This design was run with modified .lib files in place of the original ASAP7 PDK's. Gate delays, capacitances and power were changed (see the excerpt below), so these are not the results of the original ASAP7. The PDK's .lef, .gds and wire RC files are unchanged.

--- src/rtl/mem_bus_arbiter4_pkg.sv ---
// Shared definitions for the four-way memory bus arbiter: state encoding,
// requester count and the round-robin winner selection.
package mem_bus_arbiter4_pkg;

  localparam int NREQ = 4;

  typedef enum logic {
    IDLE = 1'b0,
    BUSY = 1'b1
  } state_t;

  typedef struct packed {
    logic       found;
    logic [1:0] idx;
  } pick_t;

  // Return the first requester set when scanning ptr, ptr+1, ... (mod 4).
  // The scan runs from the farthest offset down so the nearest hit is the
  // last one written and therefore wins.
  function automatic pick_t rr_pick(input logic [1:0] ptr, input logic [NREQ-1:0] req);
    pick_t      r;
    logic [1:0] k;
    r = '0;
    for (int i = NREQ - 1; i >= 0; i--) begin
      k = ptr + 2'(i);
      if (req[k]) begin
        r.found = 1'b1;
        r.idx   = k;
      end
    end
    return r;
  endfunction

endpackage

--- src/rtl/mem_bus_arbiter4_mux4_1.sv ---
// Plain 4:1 N-bit select used to steer requester address and write data
// onto the shared port.
module mux4_1 #(
  parameter int N = 32
) (
  input  logic [N-1:0] d0,
  input  logic [N-1:0] d1,
  input  logic [N-1:0] d2,
  input  logic [N-1:0] d3,
  input  logic [1:0]   ctrl,
  output logic [N-1:0] y
);

  // Select one of the four inputs by ctrl.
  always_comb begin
    y = d0;
    case (ctrl)
      2'd0: y = d0;
      2'd1: y = d1;
      2'd2: y = d2;
      2'd3: y = d3;
      default: y = d0;
    endcase
  end

endmodule

--- src/rtl/mem_bus_arbiter4.sv ---
// Round-robin arbiter sharing one memory port among four requesters.
// A grant is held until mem_ready or until the timeout counter expires;
// one IDLE cycle always separates consecutive transactions.
module mem_bus_arbiter4
  import mem_bus_arbiter4_pkg::*;
#(
  parameter int AW      = 32,
  parameter int DW      = 32,
  parameter int TIMEOUT = 16
) (
  input  logic                 clk,
  input  logic                 rst_n,
  input  logic [NREQ-1:0]      req,
  input  logic [NREQ-1:0]      we_in,
  input  logic [NREQ*AW-1:0]   addr_in,
  input  logic [NREQ*DW-1:0]   wdata_in,
  output logic [NREQ-1:0]      gnt,
  output logic [1:0]           sel,
  output logic [NREQ-1:0]      ack,
  output logic [NREQ-1:0]      err,
  output logic [DW-1:0]        rdata,
  output logic                 mem_valid,
  output logic                 mem_we,
  output logic [AW-1:0]        mem_addr,
  output logic [DW-1:0]        mem_wdata,
  input  logic [DW-1:0]        mem_rdata,
  input  logic                 mem_ready
);

  // Counter must reach TIMEOUT-1; keep at least one bit when disabled.
  localparam int CW = (TIMEOUT == 0) ? 1 : $clog2(TIMEOUT + 1);
  localparam logic [CW-1:0] CNT_LAST = CW'((TIMEOUT == 0) ? 0 : TIMEOUT - 1);

  state_t          state_reg, state_next;
  logic [1:0]      ptr_reg, ptr_next;
  logic [1:0]      sel_reg, sel_next;
  logic [NREQ-1:0] gnt_reg, gnt_next;
  logic [CW-1:0]   cnt_reg, cnt_next;
  logic            done;
  logic            tmo;
  pick_t           pick;

  // State, pointer, grant and wait-counter registers.
  always_ff @(posedge clk or negedge rst_n) begin
    if (!rst_n) begin
      state_reg <= IDLE;
      ptr_reg   <= 2'd0;
      sel_reg   <= 2'd0;
      gnt_reg   <= '0;
      cnt_reg   <= '0;
    end else begin
      state_reg <= state_next;
      ptr_reg   <= ptr_next;
      sel_reg   <= sel_next;
      gnt_reg   <= gnt_next;
      cnt_reg   <= cnt_next;
    end
  end

  // Next-state: pick a winner in IDLE, finish on ready or timeout in BUSY.
  // mem_ready is tested first so it beats a coincident timeout.
  always_comb begin
    state_next = state_reg;
    ptr_next   = ptr_reg;
    sel_next   = sel_reg;
    gnt_next   = gnt_reg;
    cnt_next   = cnt_reg;
    done       = 1'b0;
    tmo        = 1'b0;
    pick       = rr_pick(ptr_reg, req);
    case (state_reg)
      IDLE: begin
        if (pick.found) begin
          sel_next   = pick.idx;
          gnt_next   = NREQ'(1) << pick.idx;
          cnt_next   = '0;
          state_next = BUSY;
        end
      end
      BUSY: begin
        if (mem_ready) begin
          done       = 1'b1;
          state_next = IDLE;
          gnt_next   = '0;
          ptr_next   = sel_reg + 2'd1;
        end else if ((TIMEOUT != 0) && (cnt_reg == CNT_LAST)) begin
          tmo        = 1'b1;
          state_next = IDLE;
          gnt_next   = '0;
          ptr_next   = sel_reg + 2'd1;
        end else begin
          cnt_next = cnt_reg + CW'(1);
        end
      end
      default: state_next = IDLE;
    endcase
  end

  assign gnt       = gnt_reg;
  assign sel       = sel_reg;
  assign mem_valid = (state_reg == BUSY);
  assign mem_we    = (state_reg == BUSY) & we_in[sel_reg];
  assign rdata     = mem_rdata;

  // Completion and timeout strobes go only to the granted requester.
  for (genvar gi = 0; gi < NREQ; gi++) begin : g_strobe
    assign ack[gi] = done & (sel_reg == 2'(gi));
    assign err[gi] = tmo  & (sel_reg == 2'(gi));
  end

  mux4_1 #(.N(AW)) u_addr_mux (
    .d0   (addr_in[0*AW +: AW]),
    .d1   (addr_in[1*AW +: AW]),
    .d2   (addr_in[2*AW +: AW]),
    .d3   (addr_in[3*AW +: AW]),
    .ctrl (sel_reg),
    .y    (mem_addr)
  );

  mux4_1 #(.N(DW)) u_wdata_mux (
    .d0   (wdata_in[0*DW +: DW]),
    .d1   (wdata_in[1*DW +: DW]),
    .d2   (wdata_in[2*DW +: DW]),
    .d3   (wdata_in[3*DW +: DW]),
    .ctrl (sel_reg),
    .y    (mem_wdata)
  );

endmodule

--- config.mk ---
export PLATFORM = asap7
export DESIGN_NAME = mem_bus_arbiter4
export DESIGN_NICKNAME = d
export VERILOG_FILES = /design/src/rtl/mem_bus_arbiter4_pkg.sv /design/src/rtl/mem_bus_arbiter4_mux4_1.sv /design/src/rtl/mem_bus_arbiter4.sv
export SDC_FILE = /design/constraint.sdc
export NUM_CORES = 1
export LEC_CHECK = 0
export ABC_AREA = 1
export BC_NLDM_LIB_FILES = /design/modified/asap7sc7p5t_AO_RVT_FF_nldm_211120.lib /design/modified/asap7sc7p5t_INVBUF_RVT_FF_nldm_220122.lib /design/modified/asap7sc7p5t_OA_RVT_FF_nldm_211120.lib /design/modified/asap7sc7p5t_SIMPLE_RVT_FF_nldm_211120.lib /design/modified/asap7sc7p5t_SEQ_RVT_FF_nldm_220123.lib
export BUFFER_PORTS_ARGS = -buffer_cell BUFx2_ASAP7_75t_R
export CORE_AREA = 1 1 13.2 13.4
export CORNER = BC
export DETAILED_ROUTE_END_ITERATION = 8
export DIE_AREA = 0 0 14.2 14.4
export PLACE_DENSITY = 0.75
export SLEW_MARGIN = 25
export SYNTH_ARGS = -nofsm -noshare
export SYNTH_HDL_FRONTEND = slang
export SYNTH_SLANG_ARGS = --single-unit
--- constraint.sdc ---
# times in ps, capacitances in fF
create_clock -name clk -period 160 [get_ports clk]
set_input_delay 24 -clock clk [delete_from_list [all_inputs] [get_ports clk]]
set_output_delay 24 -clock clk [all_outputs]
set_load 1 [all_outputs]
--- asap7_excerpts/config.mk ---
# Some lines of asap7/config.mk
# The design's config.mk overrides what is set with ?=.
export DONT_USE_CELLS          = *x1p*_ASAP7* *xp*_ASAP7*
export DONT_USE_CELLS          += SDF* ICG*
export IO_PLACER_H             ?= M4
export IO_PLACER_V             ?= M5
export PLACE_DENSITY ?= 0.60
export MIN_ROUTING_LAYER       ?= M2
export MIN_CLK_ROUTING_LAYER   ?= M4
export MAX_ROUTING_LAYER       ?= M7
--- asap7_excerpts/tech.lef ---
# Some lines of asap7/lef/asap7_tech_1x_201209.lef
LAYER M2
  TYPE ROUTING ;
  DIRECTION HORIZONTAL ;
  WIDTH 0.018 ;
  PITCH 0.045 0.036 ;
END M2
LAYER M3
  TYPE ROUTING ;
  DIRECTION VERTICAL ;
  PITCH 0.036 ;
  WIDTH 0.018 ;
END M3
LAYER M4
  TYPE ROUTING ;
  DIRECTION HORIZONTAL ;
  PITCH 0.048 ;
  WIDTH 0.024 ;
END M4
LAYER M5
  TYPE ROUTING ;
  DIRECTION VERTICAL ;
  PITCH 0.048 ;
  WIDTH 0.024 ;
END M5
LAYER M6
  TYPE ROUTING ;
  DIRECTION HORIZONTAL ;
  PITCH 0.064 ;
  WIDTH 0.032 ;
END M6
LAYER M7
  TYPE ROUTING ;
  DIRECTION VERTICAL ;
  PITCH 0.064 ;
  WIDTH 0.032 ;
  TYPE ROUTING ;
  DIRECTION VERTICAL ;
END M7
# Some lines of asap7/lef/asap7sc7p5t_28_R_1x_220121a.lef
SITE asap7sc7p5t
  CLASS CORE ;
  SIZE 0.054 BY 0.270 ;
END asap7sc7p5t
--- asap7_excerpts/setRC.tcl ---
# Some lines of asap7/setRC.tcl
# kohm/um and fF/um, for estimates until the routed wires are extracted.
set_layer_rc -layer M2 -resistance 4.62311E-02 -capacitance 1.84542E-01
set_layer_rc -layer M3 -resistance 3.63251E-02 -capacitance 1.53955E-01
set_layer_rc -layer M4 -resistance 2.03083E-02 -capacitance 1.89434E-01
set_layer_rc -layer M5 -resistance 1.93005E-02 -capacitance 1.71593E-01
set_layer_rc -layer M6 -resistance 1.18619E-02 -capacitance 1.76146E-01
set_layer_rc -layer M7 -resistance 1.25311E-02 -capacitance 1.47030E-01
set_wire_rc -signal -resistance 3.23151E-02 -capacitance 1.73323E-01
set_wire_rc -clock -resistance 5.13971E-02 -capacitance 1.44549E-01
--- asap7_excerpts/modified/cells.lib ---
/* modified .lib: these are not the original PDK's values */
/* An excerpt, not the whole library; the values are the modified ones that the flow read. Cells:
   for some kinds of gate, the type with the most instances after synthesis (run 1). It also covers
   part of the worst setup path after synthesis (run 1). Some of that path's arcs have their delay
   table, with only the index points near the path's slews and loads. Where several tables fit an
   arc's edges, the slowest sets its delay; tables that set no delay on this path are left out. The
   other tables are samples, cut to their first index points. All files have the units and
   conditions of the first. Other cells, attributes and tables are omitted. */
/* /design/modified/asap7sc7p5t_AO_RVT_FF_nldm_211120.lib (modified) */
library (asap7sc7p5t_AO_RVT_FF_nldm_211120) {
  delay_model : table_lookup;
  capacitive_load_unit (1,ff);
  leakage_power_unit : "1pW";
  time_unit : "1ps";
  voltage_unit : "1V";
  nom_voltage : 0.77;
  lu_table_template (delay_template_7x7_x1) {
    variable_1 : input_net_transition;
    variable_2 : total_output_net_capacitance;
  }
  power_lut_template (power_template_7x7_x1) {
    variable_1 : input_transition_time;
    variable_2 : total_output_net_capacitance;
  }
  cell (AO221x1_ASAP7_75t_R) {
    area : 0.1458;
    pin (Y) {
      direction : output;
      function : "(A1 * A2) + (B1 * B2) + (C)";
      max_capacitance : 46.08;
      timing () {
        related_pin : "C";
        timing_sense : positive_unate;
        timing_type : combinational;
        when : "(A1 * !A2 * B1 * !B2)";
        cell_fall (delay_template_7x7_x1) {
          index_1 ("5, 10, 20");
          index_2 ("0.72, 1.44");
          values ( \
            "16.3632, 18.3645", \
            "17.2404, 19.2489", \
            "19.0056, 21.0084" \
          );
        }
      }
    }
    pin (A1) {
      direction : input;
      capacitance : 0.492934;
      rise_capacitance : 0.485867;
      fall_capacitance : 0.492934;
    }
    pin (A2) {
      direction : input;
      capacitance : 0.460799;
      rise_capacitance : 0.458126;
      fall_capacitance : 0.460799;
    }
    pin (B1) {
      direction : input;
      capacitance : 0.536209;
      rise_capacitance : 0.536196;
      fall_capacitance : 0.536209;
    }
    pin (B2) {
      direction : input;
      capacitance : 0.505331;
      rise_capacitance : 0.505331;
      fall_capacitance : 0.50056;
    }
    pin (C) {
      direction : input;
      capacitance : 0.502347;
      rise_capacitance : 0.495087;
      fall_capacitance : 0.502347;
    }
  }
  cell (AO22x1_ASAP7_75t_R) {
    area : 0.13122;
    leakage_power () {
      value : 43.1266;
    }
    pin (Y) {
      direction : output;
      function : "(A1 * A2) + (B1 * B2)";
      max_capacitance : 46.08;
      timing () {
        related_pin : "B1";
        timing_sense : positive_unate;
        timing_type : combinational;
        when : "(!A1 * A2 * B2)";
        cell_fall (delay_template_7x7_x1) {
          index_1 ("5, 10");
          index_2 ("0.72, 1.44, 2.88");
          values ( \
            "13.9642, 15.8118, 18.9241", \
            "15.0566, 16.9004, 20.0233" \
          );
        }
      }
      internal_power () {
        related_pin : "B2";
        when : "(!A1 * !A2 * B1)";
        rise_power (power_template_7x7_x1) {
          index_1 ("5, 10");
          index_2 ("0.72, 1.44");
          values ( \
            "0.0785496, 0.0817614", \
            "0.0758844, 0.078909" \
          );
        }
      }
    }
    pin (A1) {
      direction : input;
      capacitance : 0.390214;
      rise_capacitance : 0.390214;
      fall_capacitance : 0.389994;
    }
    pin (A2) {
      direction : input;
      capacitance : 0.424027;
      rise_capacitance : 0.418822;
      fall_capacitance : 0.424027;
    }
    pin (B1) {
      direction : input;
      capacitance : 0.413117;
      rise_capacitance : 0.413117;
      fall_capacitance : 0.408236;
    }
    pin (B2) {
      direction : input;
      capacitance : 0.438161;
      rise_capacitance : 0.438161;
      fall_capacitance : 0.437619;
    }
  }
}
/* /design/modified/asap7sc7p5t_INVBUF_RVT_FF_nldm_220122.lib (modified) */
library (asap7sc7p5t_INVBUF_RVT_FF_nldm_211120) {
  lu_table_template (delay_template_7x7_x1) {
    variable_1 : input_net_transition;
    variable_2 : total_output_net_capacitance;
  }
  power_lut_template (power_template_7x7_x1) {
    variable_1 : input_transition_time;
    variable_2 : total_output_net_capacitance;
  }
  cell (BUFx2_ASAP7_75t_R) {
    area : 0.0729;
    leakage_power () {
      value : 56.5361;
    }
    pin (Y) {
      direction : output;
      function : "A";
      max_capacitance : 92.16;
      timing () {
        related_pin : "A";
        timing_sense : positive_unate;
        timing_type : combinational;
        cell_fall (delay_template_7x7_x1) {
          index_1 ("5, 10, 20");
          index_2 ("2.88, 5.76");
          values ( \
            "8.58303, 10.6815", \
            "9.48481, 11.5672", \
            "11.2087, 13.2926" \
          );
        }
      }
      internal_power () {
        related_pin : "A";
        rise_power (power_template_7x7_x1) {
          index_1 ("5, 10");
          index_2 ("1.44, 2.88, 5.76");
          values ( \
            "0.166727, 0.174336, 0.182411", \
            "0.161737, 0.168362, 0.17605" \
          );
        }
      }
    }
    pin (A) {
      direction : input;
      capacitance : 0.54819;
      rise_capacitance : 0.54819;
      fall_capacitance : 0.547871;
    }
  }
  cell (INVx1_ASAP7_75t_R) {
    area : 0.04374;
    leakage_power () {
      value : 17.9389;
    }
    pin (Y) {
      direction : output;
      function : "!A";
      max_capacitance : 46.08;
      timing () {
        related_pin : "A";
        timing_sense : negative_unate;
        timing_type : combinational;
        cell_rise (delay_template_7x7_x1) {
          index_1 ("5, 10");
          index_2 ("0.72, 1.44");
          values ( \
            "2.93439, 4.05016", \
            "3.76945, 5.00027" \
          );
        }
      }
    }
    pin (A) {
      direction : input;
      capacitance : 0.752088;
      rise_capacitance : 0.752046;
      fall_capacitance : 0.752088;
    }
  }
}
/* /design/modified/asap7sc7p5t_OA_RVT_FF_nldm_211120.lib (modified) */
library (asap7sc7p5t_OA_RVT_FF_nldm_211120) {
  lu_table_template (delay_template_7x7_x1) {
    variable_1 : input_net_transition;
    variable_2 : total_output_net_capacitance;
  }
  cell (OAI21x1_ASAP7_75t_R) {
    area : 0.11664;
    leakage_power () {
      value : 51.2818;
    }
    pin (Y) {
      direction : output;
      function : "(!A1 * !A2) + (!B)";
      max_capacitance : 46.08;
      timing () {
        related_pin : "A1";
        timing_sense : negative_unate;
        timing_type : combinational;
        cell_rise (delay_template_7x7_x1) {
          index_1 ("5, 10");
          index_2 ("0.72, 1.44, 2.88");
          values ( \
            "5.10815, 6.39183, 8.87549", \
            "6.11678, 7.38032, 9.87158" \
          );
        }
      }
    }
    pin (A1) {
      direction : input;
      capacitance : 1.04094;
      rise_capacitance : 1.04094;
      fall_capacitance : 1.02893;
    }
    pin (A2) {
      direction : input;
      capacitance : 0.906293;
      rise_capacitance : 0.905192;
      fall_capacitance : 0.906293;
    }
    pin (B) {
      direction : input;
      capacitance : 1.15827;
      rise_capacitance : 1.15775;
      fall_capacitance : 1.15827;
    }
  }
}
/* /design/modified/asap7sc7p5t_SIMPLE_RVT_FF_nldm_211120.lib (modified) */
library (asap7sc7p5t_SIMPLE_RVT_FF_nldm_250407) {
  lu_table_template (delay_template_7x7) {
    variable_1 : input_net_transition;
    variable_2 : total_output_net_capacitance;
  }
  cell (AND2x2_ASAP7_75t_R) {
    area : 0.08748;
    cell_leakage_power : 65.8004;
    leakage_power () {
      value : 65.8004;
    }
    pin (Y) {
      direction : output;
      function : "(A * B)";
      max_capacitance : 92.16;
      timing () {
        related_pin : "A";
        timing_sense : positive_unate;
        timing_type : combinational;
        cell_rise (delay_template_7x7) {
          index_1 ("5, 10");
          index_2 ("1.44, 2.88");
          values ( \
            "9.08908, 10.6454", \
            "9.69575, 11.2506" \
          );
        }
      }
    }
    pin (A) {
      direction : input;
      capacitance : 0.486353;
      rise_capacitance : 0.486353;
      fall_capacitance : 0.476643;
    }
    pin (B) {
      direction : input;
      capacitance : 0.496229;
      rise_capacitance : 0.49548;
      fall_capacitance : 0.496229;
    }
  }
  cell (NAND2x1_ASAP7_75t_R) {
    area : 0.08748;
    cell_leakage_power : 45.2741;
    leakage_power () {
      value : 45.2741;
    }
    pin (Y) {
      direction : output;
      function : "(!A) + (!B)";
      max_capacitance : 46.08;
      timing () {
        related_pin : "A";
        timing_sense : negative_unate;
        timing_type : combinational;
        cell_rise (delay_template_7x7) {
          index_1 ("5, 10");
          index_2 ("0.72, 1.44");
          values ( \
            "6.1264, 7.70819", \
            "7.42124, 9.01248" \
          );
        }
      }
    }
    pin (A) {
      direction : input;
      capacitance : 1.12214;
      rise_capacitance : 1.12214;
      fall_capacitance : 1.08712;
    }
    pin (B) {
      direction : input;
      capacitance : 1.12377;
      rise_capacitance : 1.1221;
      fall_capacitance : 1.12377;
    }
  }
  cell (NOR2x1_ASAP7_75t_R) {
    area : 0.08748;
    cell_leakage_power : 22.019;
    leakage_power () {
      value : 22.019;
    }
    pin (Y) {
      direction : output;
      function : "(!A * !B)";
      max_capacitance : 46.08;
      timing () {
        related_pin : "B";
        timing_sense : negative_unate;
        timing_type : combinational;
        cell_fall (delay_template_7x7) {
          index_1 ("10, 20");
          index_2 ("1.44, 2.88, 5.76");
          values ( \
            "8.6187, 11.9502, 18.4109", \
            "10.8552, 14.8298, 21.3857" \
          );
        }
      }
    }
    pin (A) {
      direction : input;
      capacitance : 0.969602;
      rise_capacitance : 0.936948;
      fall_capacitance : 0.969602;
    }
    pin (B) {
      direction : input;
      capacitance : 0.982729;
      rise_capacitance : 0.982729;
      fall_capacitance : 0.980985;
    }
  }
  cell (OR4x2_ASAP7_75t_R) {
    area : 0.11664;
    cell_leakage_power : 50.8621;
    leakage_power () {
      value : 50.8621;
    }
    pin (Y) {
      direction : output;
      function : "(A) + (B) + (C) + (D)";
      max_capacitance : 92.16;
      timing () {
        related_pin : "A";
        timing_sense : positive_unate;
        timing_type : combinational;
        cell_rise (delay_template_7x7) {
          index_1 ("5, 10, 20");
          index_2 ("1.44, 2.88");
          values ( \
            "6.98046, 8.31984", \
            "7.91694, 9.2559", \
            "9.42144, 10.7777" \
          );
        }
      }
    }
    pin (A) {
      direction : input;
      capacitance : 0.768635;
      rise_capacitance : 0.768635;
      fall_capacitance : 0.767292;
    }
    pin (B) {
      direction : input;
      capacitance : 0.718345;
      rise_capacitance : 0.704659;
      fall_capacitance : 0.718345;
    }
    pin (C) {
      direction : input;
      capacitance : 0.715669;
      rise_capacitance : 0.7014;
      fall_capacitance : 0.715669;
    }
    pin (D) {
      direction : input;
      capacitance : 0.736767;
      rise_capacitance : 0.720735;
      fall_capacitance : 0.736767;
    }
  }
  cell (TIEHIx1_ASAP7_75t_R) {
    area : 0.04374;
    cell_leakage_power : 0.441071;
    leakage_power () {
      value : 0.441071;
    }
    pin (H) {
      direction : output;
      function : "1";
    }
  }
  cell (XOR2x2_ASAP7_75t_R) {
    area : 0.16038;
    cell_leakage_power : 111.981;
    leakage_power () {
      value : 111.981;
    }
    pin (Y) {
      direction : output;
      function : "(A * !B) + (!A * B)";
      max_capacitance : 92.16;
      timing () {
        related_pin : "A";
        timing_sense : non_unate;
        timing_type : combinational;
        cell_rise (delay_template_7x7) {
          index_1 ("5, 10");
          index_2 ("1.44, 2.88");
          values ( \
            "16.899, 18.7903", \
            "17.9725, 19.8668" \
          );
        }
      }
    }
    pin (A) {
      direction : input;
      capacitance : 1.09541;
      rise_capacitance : 1.01059;
      fall_capacitance : 1.09541;
    }
    pin (B) {
      direction : input;
      capacitance : 1.18991;
      rise_capacitance : 1.18991;
      fall_capacitance : 1.18272;
    }
  }
}
/* /design/modified/asap7sc7p5t_SEQ_RVT_FF_nldm_220123.lib (modified) */
library (asap7sc7p5t_SEQ_RVT_FF_nldm_220123) {
  lu_table_template (delay_template_7x7) {
    variable_1 : input_net_transition;
    variable_2 : total_output_net_capacitance;
  }
  power_lut_template (passive_power_template_7x1) {
    variable_1 : input_transition_time;
  }
  cell (DFFASRHQNx1_ASAP7_75t_R) {
    area : 0.37908;
    leakage_power () {
      value : 87.7087;
    }
    pin (QN) {
      direction : output;
      function : "IQN";
      max_capacitance : 46.08;
      timing () {
        related_pin : "CLK";
        timing_sense : non_unate;
        timing_type : rising_edge;
        cell_rise (delay_template_7x7) {
          index_1 ("5, 10, 20");
          index_2 ("0.72, 1.44");
          values ( \
            "26.5996, 29.1426", \
            "27.6905, 30.2407", \
            "29.6401, 32.1906" \
          );
        }
      }
    }
    pin (CLK) {
      direction : input;
      capacitance : 0.437742;
      rise_capacitance : 0.437742;
      fall_capacitance : 0.437573;
      internal_power () {
        when : "(!D * !RESETN * !SETN * !QN)";
        rise_power (passive_power_template_7x1) {
          index_1 ("5, 10, 20");
          values ( \
            "0.25422, 0.250542, 0.246979" \
          );
        }
      }
    }
    pin (D) {
      direction : input;
      capacitance : 0.542383;
      rise_capacitance : 0.542383;
      fall_capacitance : 0.539845;
    }
    pin (RESETN) {
      direction : input;
      capacitance : 0.698531;
      rise_capacitance : 0.698531;
      fall_capacitance : 0.696264;
    }
    pin (SETN) {
      direction : input;
      capacitance : 1.01308;
      rise_capacitance : 1.01104;
      fall_capacitance : 1.01308;
    }
    ff (IQN,IQNN) {
      clear : "!SETN";
      clocked_on : "CLK";
      next_state : "!D";
      preset : "!RESETN";
    }
  }
}
(results with the modified .lib)
The excerpt's cells in the synthesized netlist (run 1)
{"lib_cell": "BUFx2", "count": 65, "total_area_um2": 4.738}
{"lib_cell": "AO22x1", "count": 64, "total_area_um2": 8.398}
{"lib_cell": "AO221x1", "count": 62, "total_area_um2": 9.040}
{"lib_cell": "OAI21x1", "count": 25, "total_area_um2": 2.916}
{"lib_cell": "INVx1", "count": 21, "total_area_um2": 0.919}
{"lib_cell": "AND2x2", "count": 19, "total_area_um2": 1.662}
{"lib_cell": "NAND2x1", "count": 19, "total_area_um2": 1.662}
{"lib_cell": "DFFASRHQNx1", "count": 14, "total_area_um2": 5.307}
{"lib_cell": "NOR2x1", "count": 4, "total_area_um2": 0.350}
{"lib_cell": "XOR2x2", "count": 2, "total_area_um2": 0.321}
{"lib_cell": "OR4x2", "count": 1, "total_area_um2": 0.117}
{"lib_cell": "TIEHIx1", "count": 1, "total_area_um2": 0.044}
{"lib_cell": "other types (16)", "count": 34, "total_area_um2": 3.572}
{"lib_cell": "all cells", "count": 331, "total_area_um2": 39.045}

Cell delays on the worst setup path before layout (run 1)
OpenSTA, ideal clock, no wires.
{"block": "synth_path_start", "path_kind": "register -> output", "launch_clock_arrival_ps": 0.0}
{"lib_cell": "DFFASRHQNx1", "arc": "CLK->QN", "edges": "rise->rise", "input_slew_ps": 0.0, "load_fF": 0.55, "arc_delay_ps": 24.9, "out_arrival_ps": 24.9}
{"lib_cell": "BUFx2", "arc": "A->Y", "edges": "rise->rise", "input_slew_ps": 8.8, "load_fF": 8.59, "arc_delay_ps": 13.3, "out_arrival_ps": 38.2}
{"lib_cell": "NOR2x1", "arc": "B->Y", "edges": "rise->fall", "input_slew_ps": 15.5, "load_fF": 2.19, "arc_delay_ps": 11.8, "out_arrival_ps": 50.0}
{"lib_cell": "BUFx2", "arc": "A->Y", "edges": "fall->fall", "input_slew_ps": 14.8, "load_fF": 4.61, "arc_delay_ps": 11.6, "out_arrival_ps": 61.6}
{"lib_cell": "BUFx2", "arc": "A->Y", "edges": "fall->fall", "input_slew_ps": 8.1, "load_fF": 5.58, "arc_delay_ps": 11.1, "out_arrival_ps": 72.7}
{"lib_cell": "AO22x1", "arc": "B1->Y", "edges": "fall->fall", "input_slew_ps": 9.3, "load_fF": 0.50, "arc_delay_ps": 14.3, "out_arrival_ps": 87.0}
{"lib_cell": "AO221x1", "arc": "C->Y", "edges": "fall->fall", "input_slew_ps": 5.6, "load_fF": 1.00, "arc_delay_ps": 17.3, "out_arrival_ps": 104.3}
{"block": "synth_capture", "arrival_ps": 104.3, "t_required_ps": 136.0, "slack_ps": 31.7}

(results with the modified .lib)
==> results of run 1 <==
-- per-layer routing --
| metal | share of wire [%] | GRT usage [%] |
|---|---|---|
| M4 | 19 | 4.55 |
| M6 | 0.96 | 1.13 |
| M3 | 40 | 17.6 |
| M7 | 0 | 0 |
| M2 | 29 | 19.4 |
| M5 | 11 | 5.29 |
-- layout by cell type, fill, tap and decap left out --
cell / count
NOR2x2: 1
OA211x2: 1
INVx1: 21
BUFx8: 1
NAND2x1: 19
BUFx4f: 2
INVx4: 1
OR3x1: 1
INVx2: 2
BUFx2: 346
NOR2x1: 3
XNOR2x2: 1
AO32x1: 2
XOR2x2: 2
OA21x2: 2
NOR3x1: 1
BUFx4: 3
AO22x2: 3
AO22x1: 61
AND2x2: 19
AO221x1: 62
TIEHIx1: 14
BUFx3: 14
NAND2x2: 2
OR4x1: 1
AO21x1: 9
AND3x1: 5
AOI22x1: 1
OR4x2: 1
BUFx6f: 2
AND2x4: 1
OAI21x1: 25
DFFASRHQNx1: 14
AOI21x1: 3
-- metrics by stage --
step,setup slack (ps),TNS [ps],cells
floorplan,31.7,0,344
global placement,24.5,0,729
detailed placement,23.0,0,729
finish,-8.06,-125,736
CTS,2.10,0,733
global route,-6.65,-114,736
-- timing repair --
item / 4_1_cts / 5_1_grt
setup buffers: 0 / 3
gates resized for setup: 0 / 6
endpoints found under the setup margin: 0 / 47
-- Yosys cell counts, types with 2 or more instances --
library cell	n
BUFx2	65
INVx2	2
AO21x1	9
AO22x1	64
AND3x1	5
NAND2x2	2
AO221x1	62
AND2x2	19
NAND2x1	19
DFFASRHQNx1	14
OA21x2	2
NOR2x1	4
XOR2x2	2
AO32x1	2
INVx1	21
OAI21x1	25
AOI21x1	3
-- logic make-up after synthesis --
kind of cell / count (synthesis)
simple gates: 54
flops: 14
buf+inv: 90
compound gates: 169
other cells: 1
xor+xnor: 3
-- power by group through the flow --
stage | clock, uW | combinational [uW] | sequential, uW
global placement | 0 | 1930 | 192
detailed placement | 0 | 1930 | 193
global route | 99.0 | 2060 | 191
floorplan | 0 | 1320 | 172
finish | 94.5 | 1960 | 188
CTS | 95.2 | 1940 | 192
-- final timing paths --
kind | slack (ps) | end | cells past startpoint | from
setup / recovery | -8 | mem_addr[29] | 6 | sel[0]$_DFFE_PN0P_
max in group asynchronous | 149 | cnt_reg[1]$_DFFE_PN0P_ | 1 | rst_n
hold / removal | 3 | gnt[2]$_DFFE_PN0P_ | 1 | rst_n
min in group clk | 26 | cnt_reg[3]$_DFFE_PN0P_ | 1 | cnt_reg[3]$_DFFE_PN0P_
setup reg to reg | 27 | cnt_reg[0]$_DFFE_PN0P_ | 8 | cnt_reg[0]$_DFFE_PN0P_
hold reg to reg | 26 | cnt_reg[3]$_DFFE_PN0P_ | 1 | cnt_reg[3]$_DFFE_PN0P_
-- critical path: stages (launching register included) --
cell and delay [ps]:
DFFASRHQNx1 33, BUFx3 10, AND2x2 9, BUFx6f 8, AO22x1 23, AO221x1 17
BUFx2 8
-- final cells by class --
class	count	share of cell area (%)
tie	14	0.943
clock buffer	4	0.741
timing repair buffer	364	41.6
inverter	24	1.73
tap	90	4.04
multi-input combinational	226	42.8
sequential	14	8.18
==> results.ini, run 1 <==
[run_status]
status=finished with violations
violations=negative setup slack

[clocking]
clk_latency_ps=20
cts_buffers=3
cts_hold_buffers=0
clock_path_buffers=2
cts_sinks=14
root_buffer=BUFx4
clk_pin_slew_ps=7
cts_tree=built
cts_max_level=1

[global_route]
grt.total_usage_pct=9.62
grt_max_degree=47
grt_pass1_wl_um=2530
grt_pass1_vias=4886
grt-ovfl-total=0

[route]
wl_um=1770
m2Wirelength_um=513
routed-wl-m3_um=702
via_per_inst=7.19
drc=0
ant_nets=0
drt_iter0_drc=259
dr.pass1.iters=4
dr_total_vias=5290
dr_wl_m4_um=337
routedWlPerCell_um=2.41

[floorplan]
start_util_pct=26.4
die_h_um=14.4
ios=411
die-area_um2=204
core_area_um2=148
die_w_um=14.2
num_rows=45

[yosys]
synth_top_cell_area_share_pct=23.2
ys_ff_latch=14
synth_area_per_cell_um2=0.118
syn_area_um2=39.0
synth_compound_area_share_pct=56.8
synth_comb_area_leader=compound AO/OA/AOI/OAI gates
synth_largest_area_cell=AO221x1
ys_async_sr_fraction_pct=100
yosys.area_share.simple_pct=12.8
ys.flop_type=DFFASRHQNx1
ys_types=28
synthCells=331
ys_seq_area_share_pct=13.6
synth_area_leaders=AO221x1 23%, AO22x1 22%, DFFASRHQNx1 14%
synth_warnings=1
synth_xor_area_share_pct=1.23
synthAdderAreaFrac_pct=0

[pwr]
power.internal_uw=1050
switching_share_pct=53.1
power_frac_clock_pct=4.2
p_sw_uw=1190
cellLeakagePower_uw=0.0205
ir_drop_mv=7.95
pwr-share-seq_pct=8.4
power_uw=2240
combPwrFrac_pct=87.4
p_per_area_nw_per_um2=34500

[final_layout]
fillers=813
nets=946
stdcell_area_um2=64.9
largest_register_ff_count=5
drive_above_1_share_pct=62.5
insertedDiodeCount=0
seq_area_um2=5.31
synthToLayoutAreaGrowth_pct=66.2
final_util_pct=44.0
multi_input_area_um2=27.8

[timing]
clock_skew_ps=0.741
fin_crit_sh_pct=105
whs_ps=3.12
tightestPinTransition_ps=52.7
slew_violations=0
setup_viol=22
slew_headroom_pct=83.5
setup_ws_ps=-8.06
finalHoldViolCount=0
finalCriticalPeriod_ps=168
rsz0062_at_grt=true
fmax_mhz=5950

[worst_setup_path]
path_class=flop to primary output
cp_max_fo=44
cp-start-kind=flop
crit_path_end_kind=primary output
worstPathArrival_ps=144
worst_ep_required_time_ps=136

[worst_hold_path]
hold_class=primary input to asynchronous set/reset pin

[flow_run]
drv_cap=0

[place]
place.gp.congestion=0.604
placed_cell_area_um2=64.0
port-buffer-count=346
dpl.hpwl_um=1510

Note: power is estimated with default switching activity, not from simulation.
==> inputs of run 2 (changes only) <==
Settings changed: MAX_ROUTING_LAYER set to M5.
(results with the modified .lib)
==> run 2 against run 1 <==
  * The run now ends clean
  * Clock skew about the same
  * Wire length increased by 1.8%
  * Core utilization increased by 0.38 points
==> results.ini, run 2 (synthesized netlist as in run 1, its figures left out) <==
[run_status]
status=finished clean

[place]
port-buffer-count=346
dpl.hpwl_um=1490
place.gp.congestion=0.671
dp_cells=729
placed_cell_area_um2=64.0

[pwr]
power_frac_clock_pct=3.0
p_sw_uw=1200
cellLeakagePower_uw=0.0209
pwr-share-seq_pct=8.3
switching_share_pct=52.6
ir_drop_mv=7.97
p_per_area_nw_per_um2=34700
power.internal_uw=1080
combPwrFrac_pct=88.7

[floorplan]
die-area_um2=204
num_rows=45
core_area_um2=148
die_w_um=14.2
die_h_um=14.4
ios=411
start_util_pct=26.4

[final_layout]
largest_register_ff_count=5
fin_cells=738
synthToLayoutAreaGrowth_pct=67.7
seq_area_um2=5.31
fillers=814
nets=949
stdcell_area_um2=65.5
final_cell_mix=344 x BUFx2, 62 x AO221x1, 57 x AO22x1
final_common_cell=BUFx2
insertedDiodeCount=0
final_util_pct=44.3
multi_input_area_um2=27.8
drive_above_1_share_pct=63.1

[route]
dr.pass1.iters=4
ant_nets=0
via_per_inst=7.15
dr_total_vias=5276
routedWlPerCell_um=2.45
drt_iter0_drc=240
wl_um=1810
drc=0

[global_route]
grt_pass1_wl_um=2540
grt-ovfl-total=0
grt.total_usage_pct=12.5
grt_max_degree=47
grt_pass1_vias=4966

[clocking]
cts_tree=built
cts_sinks=14
cts_buffers=3
clock_path_buffers=2
root_buffer=BUFx4
cts_hold_buffers=0
clk_latency_ps=19
cts_max_level=1
clk_pin_slew_ps=7

[worst_setup_path]
regToRegEndpoint=cnt_reg[0]$_DFFE_PN0P_
worstPathArrival_ps=134
cp-start-kind=flop
cp_max_fo=22
worstRegToRegCells=8
crit_path_end_kind=primary output
worst_ep_required_time_ps=136
r2r_slack_ps=28
path_class=flop to primary output
r2r-start=cnt_reg[0]$_DFFE_PN0P_

[timing]
fmax_mhz=6340
whs_ps=4.16
fin_crit_sh_pct=98.5
tightestPinTransition_ps=39.3
rsz0062_at_grt=true
finalCriticalPeriod_ps=158
slew_violations=0
slew_headroom_pct=87.7
finalHoldViolCount=0
setup_viol=0
clock_skew_ps=0.713

[worst_hold_path]
hold_class=primary input to asynchronous set/reset pin

[flow_run]
drv_cap=0

run 2: cell count changes in the layout (fill, tap and decap cells not counted), moves of 2 or more:
| cell | previous run | this run |
|---|---|---|
| AO22x1 | 61 | 57 |
| AO22x2 | 3 | 7 |
| BUFx10 | 0 | 2 |
| BUFx2 | 346 | 344 |
| BUFx4 | 3 | 5 |
run 2: power by group through the flow:
stage / clock network [uW] / registers, uW / logic, uW
6_report: 68.6 / 188 / 2020
2_1_floorplan: 0 / 172 / 1320
3_5_place_dp: 0 / 192 / 1930
4_1_cts: 69.4 / 191 / 1940
5_1_grt: 73.0 / 192 / 2130
3_3_place_gp: 0 / 192 / 1930
run 2: timing repair:
action / 4_1_cts / 5_1_grt
gates resized for setup: 0 / 20
endpoints found under the setup margin: 0 / 39
setup buffers: 0 / 4
run 2: per-layer routing:
| metal | up-vias | track usage (%) | share of wire, % | routed length, um |
|---|---|---|---|---|
| M7 | - | - | 0 | 0 |
| M4 | 268 | 5.24 | 19 | 334 |
| M1 | 1896 | - | - | - |
| M6 | 0 | - | 0 | 0 |
| M5 | 0 | 5.81 | 12 | 213 |
| M2 | 2565 | 19.4 | 31 | 555 |
| M3 | 547 | 17.2 | 39 | 702 |
run 2: critical path, stage by stage, from the launching register on:
cell and delay [ps]:
DFFASRHQNx1 35, BUFx3 9, AND2x2 9, BUFx4f 8
AO22x1 19, AO221x1 17, BUFx3 7
run 2: final cells by class:
type / instances / area share, %
Multi-Input combinational cell: 226 / 42.5
Timing Repair Buffer: 367 / 42.2
Sequential cell: 14 / 8.11
Tap cell: 90 / 4.01
Inverter: 24 / 1.71
Tie cell: 14 / 0.935
Clock buffer: 3 / 0.468
run 2: worst max path at each step:
| stage | endpoint | startpoint |
|---|---|---|
| 5_1_grt | mem_wdata[27] | sel[0]$_DFFE_PN0P_ |
| 2_1_floorplan | mem_addr[5] | sel[0]$_DFFE_PN0P_ |
| 3_5_place_dp | mem_addr[10] | sel[0]$_DFFE_PN0P_ |
| 6_report | mem_wdata[17] | sel[0]$_DFFE_PN0P_ |
| 4_1_cts | mem_addr[28] | sel[0]$_DFFE_PN0P_ |
| 3_3_place_gp | mem_addr[27] | sel[0]$_DFFE_PN0P_ |
run 2: stage by stage:
| stage | worst slack [ps] | power, uW | TNS, ps |
|---|---|---|---|
| floorplan | 31.7 | 1490 | 0 |
| global placement | 24.8 | 2120 | 0 |
| detailed placement | 23.5 | 2130 | 0 |
| CTS | 1.70 | 2200 | 0 |
| global route | -2.40 | 2390 | -16.2 |
| finish | 2.33 | 2270 | 0 |
==> inputs of run 3 (changes only) <==
Settings changed: PLACE_DENSITY 0.75 to 0.69.
(results with the modified .lib)
==> run 3 against run 2 <==
  * Maximum frequency down 1.8%
  * First-iteration DRC count up 0.83%
  * Largest cell class unchanged
  * Setup slack worse by 2.9 ps
  * Critical path type unchanged
  * Register-to-register slack worse by 13 ps
  * The flow now finishes with violations (negative setup slack)
  * Combinational power about the same
  * Sequential cell count unchanged
  * Die area unchanged
  * Final cell count unchanged
  * Global-route usage up 1.1 points
  * Design area up 0.22%
  * Non-clock buffer count down 1
==> results.ini, run 3 (synthesized netlist as in run 1, its figures left out) <==
[run_status]
status=finished with violations
violations=negative setup slack

[worst_setup_path]
path_cells=BUFx3 -> INVx2 -> AND2x2 -> BUFx6f -> AO22x1 -> AO221x1 -> BUFx2
path_class=flop to primary output
cp-start-kind=flop
r2r_slack_ps=15
worstPathArrival_ps=137
cpMaxStageDelayCell=DFFASRHQNx1
cp_max_fo=37
crit_path_end_kind=primary output
crit_family=compound AO/OA/AOI/OAI gates
slowest_delay_ps=27
cp_num_buf_inv=4
worst_ep_required_time_ps=136

[pwr]
pwr-share-seq_pct=8.6
power_frac_clock_pct=4.1
cellLeakagePower_uw=0.0211
power.internal_uw=1090
switching_share_pct=53.0
p_sw_uw=1230
p_per_area_nw_per_um2=35400
combPwrFrac_pct=87.3
power_uw=2320
ir_drop_mv=7.10

[timing]
slew_headroom_pct=85.7
setup_viol=8
finalCriticalPeriod_ps=161
finalHoldViolCount=0
slew_violations=0
whs_ps=2.64
fin_crit_sh_pct=100
fmax_mhz=6230
final.setup.tns_ps=-2.38
tightestPinTransition_ps=45.9
setup_ws_ps=-0.587
clock_skew_ps=0.728

[clocking]
root_buffer=BUFx4
clk_pin_slew_ps=8
clk_latency_ps=20
cts_max_level=1
cts_sinks=14
clock_path_buffers=2
cts_hold_buffers=0
cts_buffers=3
cts_tree=built

[flow_run]
drv_cap=0

[worst_hold_path]
hold_class=primary input to asynchronous set/reset pin

[place]
dp_cells=727
port-buffer-count=346
place.gp.congestion=0.800
dpl.hpwl_um=1620

[floorplan]
die_h_um=14.4
num_rows=45
ios=411
core_area_um2=148
start_util_pct=26.4
die-area_um2=204
die_w_um=14.2

[final_layout]
drive_above_1_share_pct=64.5
largest_register_ff_count=5
synthToLayoutAreaGrowth_pct=68.0
fin_cells=738
nets=948
final_cell_mix=346 x BUFx2, 62 x AO221x1, 50 x AO22x1
insertedDiodeCount=0
final_common_cell=BUFx2

[route]
via_per_inst=7.22
drt_iter0_drc=242
drc=0
dr.pass1.iters=5
wl_um=1910
routedWlPerCell_um=2.58
dr_total_vias=5330
ant_nets=0

[global_route]
grt_max_degree=42
grt_pass1_vias=5175
grt-ovfl-total=0
grt_pass1_wl_um=2750
grt.total_usage_pct=13.6

run 3: path summary, 6_finish.rpt:
| kind | from | depth (start not counted) | to |
|---|---|---|---|
| setup / recovery | sel[1]$_DFFE_PN0P_ | 7 | mem_addr[23] |
| hold / removal | rst_n | 1 | cnt_reg[4]$_DFFE_PN0P_ |
| setup reg to reg | ptr_reg[0]$_DFFE_PN0P_ | 6 | gnt[3]$_DFFE_PN0P_ |
| hold reg to reg | cnt_reg[3]$_DFFE_PN0P_ | 1 | cnt_reg[3]$_DFFE_PN0P_ |
| max in group asynchronous | rst_n | 1 | gnt[3]$_DFFE_PN0P_ |
| min in group clk | cnt_reg[3]$_DFFE_PN0P_ | 1 | cnt_reg[3]$_DFFE_PN0P_ |
run 3: layout make-up:
class                   instances  area, um^2
clock buffers                   4       0.481
repair buffers                366        27.4
fillers                       745        82.0
well taps                      90        2.62
tie cells                      14       0.612
multi-input cells             226        28.1
flip-flops and latches         14        5.31
inverters                      24        1.14
run 3: metal layers:
layer | global-route usage (%) | up-vias | routed length, um
M7 | - | - | 0
M2 | 20.4 | 2559 | 554
M5 | 6.45 | 0 | 229
M1 | - | 1895 | -
M3 | 19.2 | 612 | 762
M6 | - | 0 | 0
M4 | 5.56 | 264 | 360
run 3: worst register-to-register path, stage delays in order, from the launching register on:
cell,delay [ps]
DFFASRHQNx1,44
AND2x2,19
OR4x2,24
OAI21x1,21
AND2x2,17
NAND2x1,7
OAI21x1,4
run 3: what timing repair did:
action                     in CTS  in global routing
setup buffers                   4                  3
setup endpoints to repair      55                 48
pin swaps                       0                 15
resized for setup               0                 28
run 3: power groups by stage:
| stage | clock, uW | combinational (uW) | sequential (uW) |
|---|---|---|---|
| 3_3_place_gp | 0 | 1900 | 214 |
| 2_1_floorplan | 0 | 1320 | 172 |
| 6_report | 95.4 | 2030 | 200 |
| 4_1_cts | 96.2 | 1960 | 200 |
| 3_5_place_dp | 0 | 1920 | 216 |
| 5_1_grt | 102 | 2130 | 204 |
run 3: per-stage QoR:
stage               util (%)  cell area [um^2]  setup WS (ps)
finish                  44.4              65.6         -0.587
global route            44.4              65.6         -0.610
CTS                     43.8              64.7           1.89
detailed placement      43.2              63.8           14.8
global placement        43.2              63.8           18.2
floorplan                  -              39.6           31.7
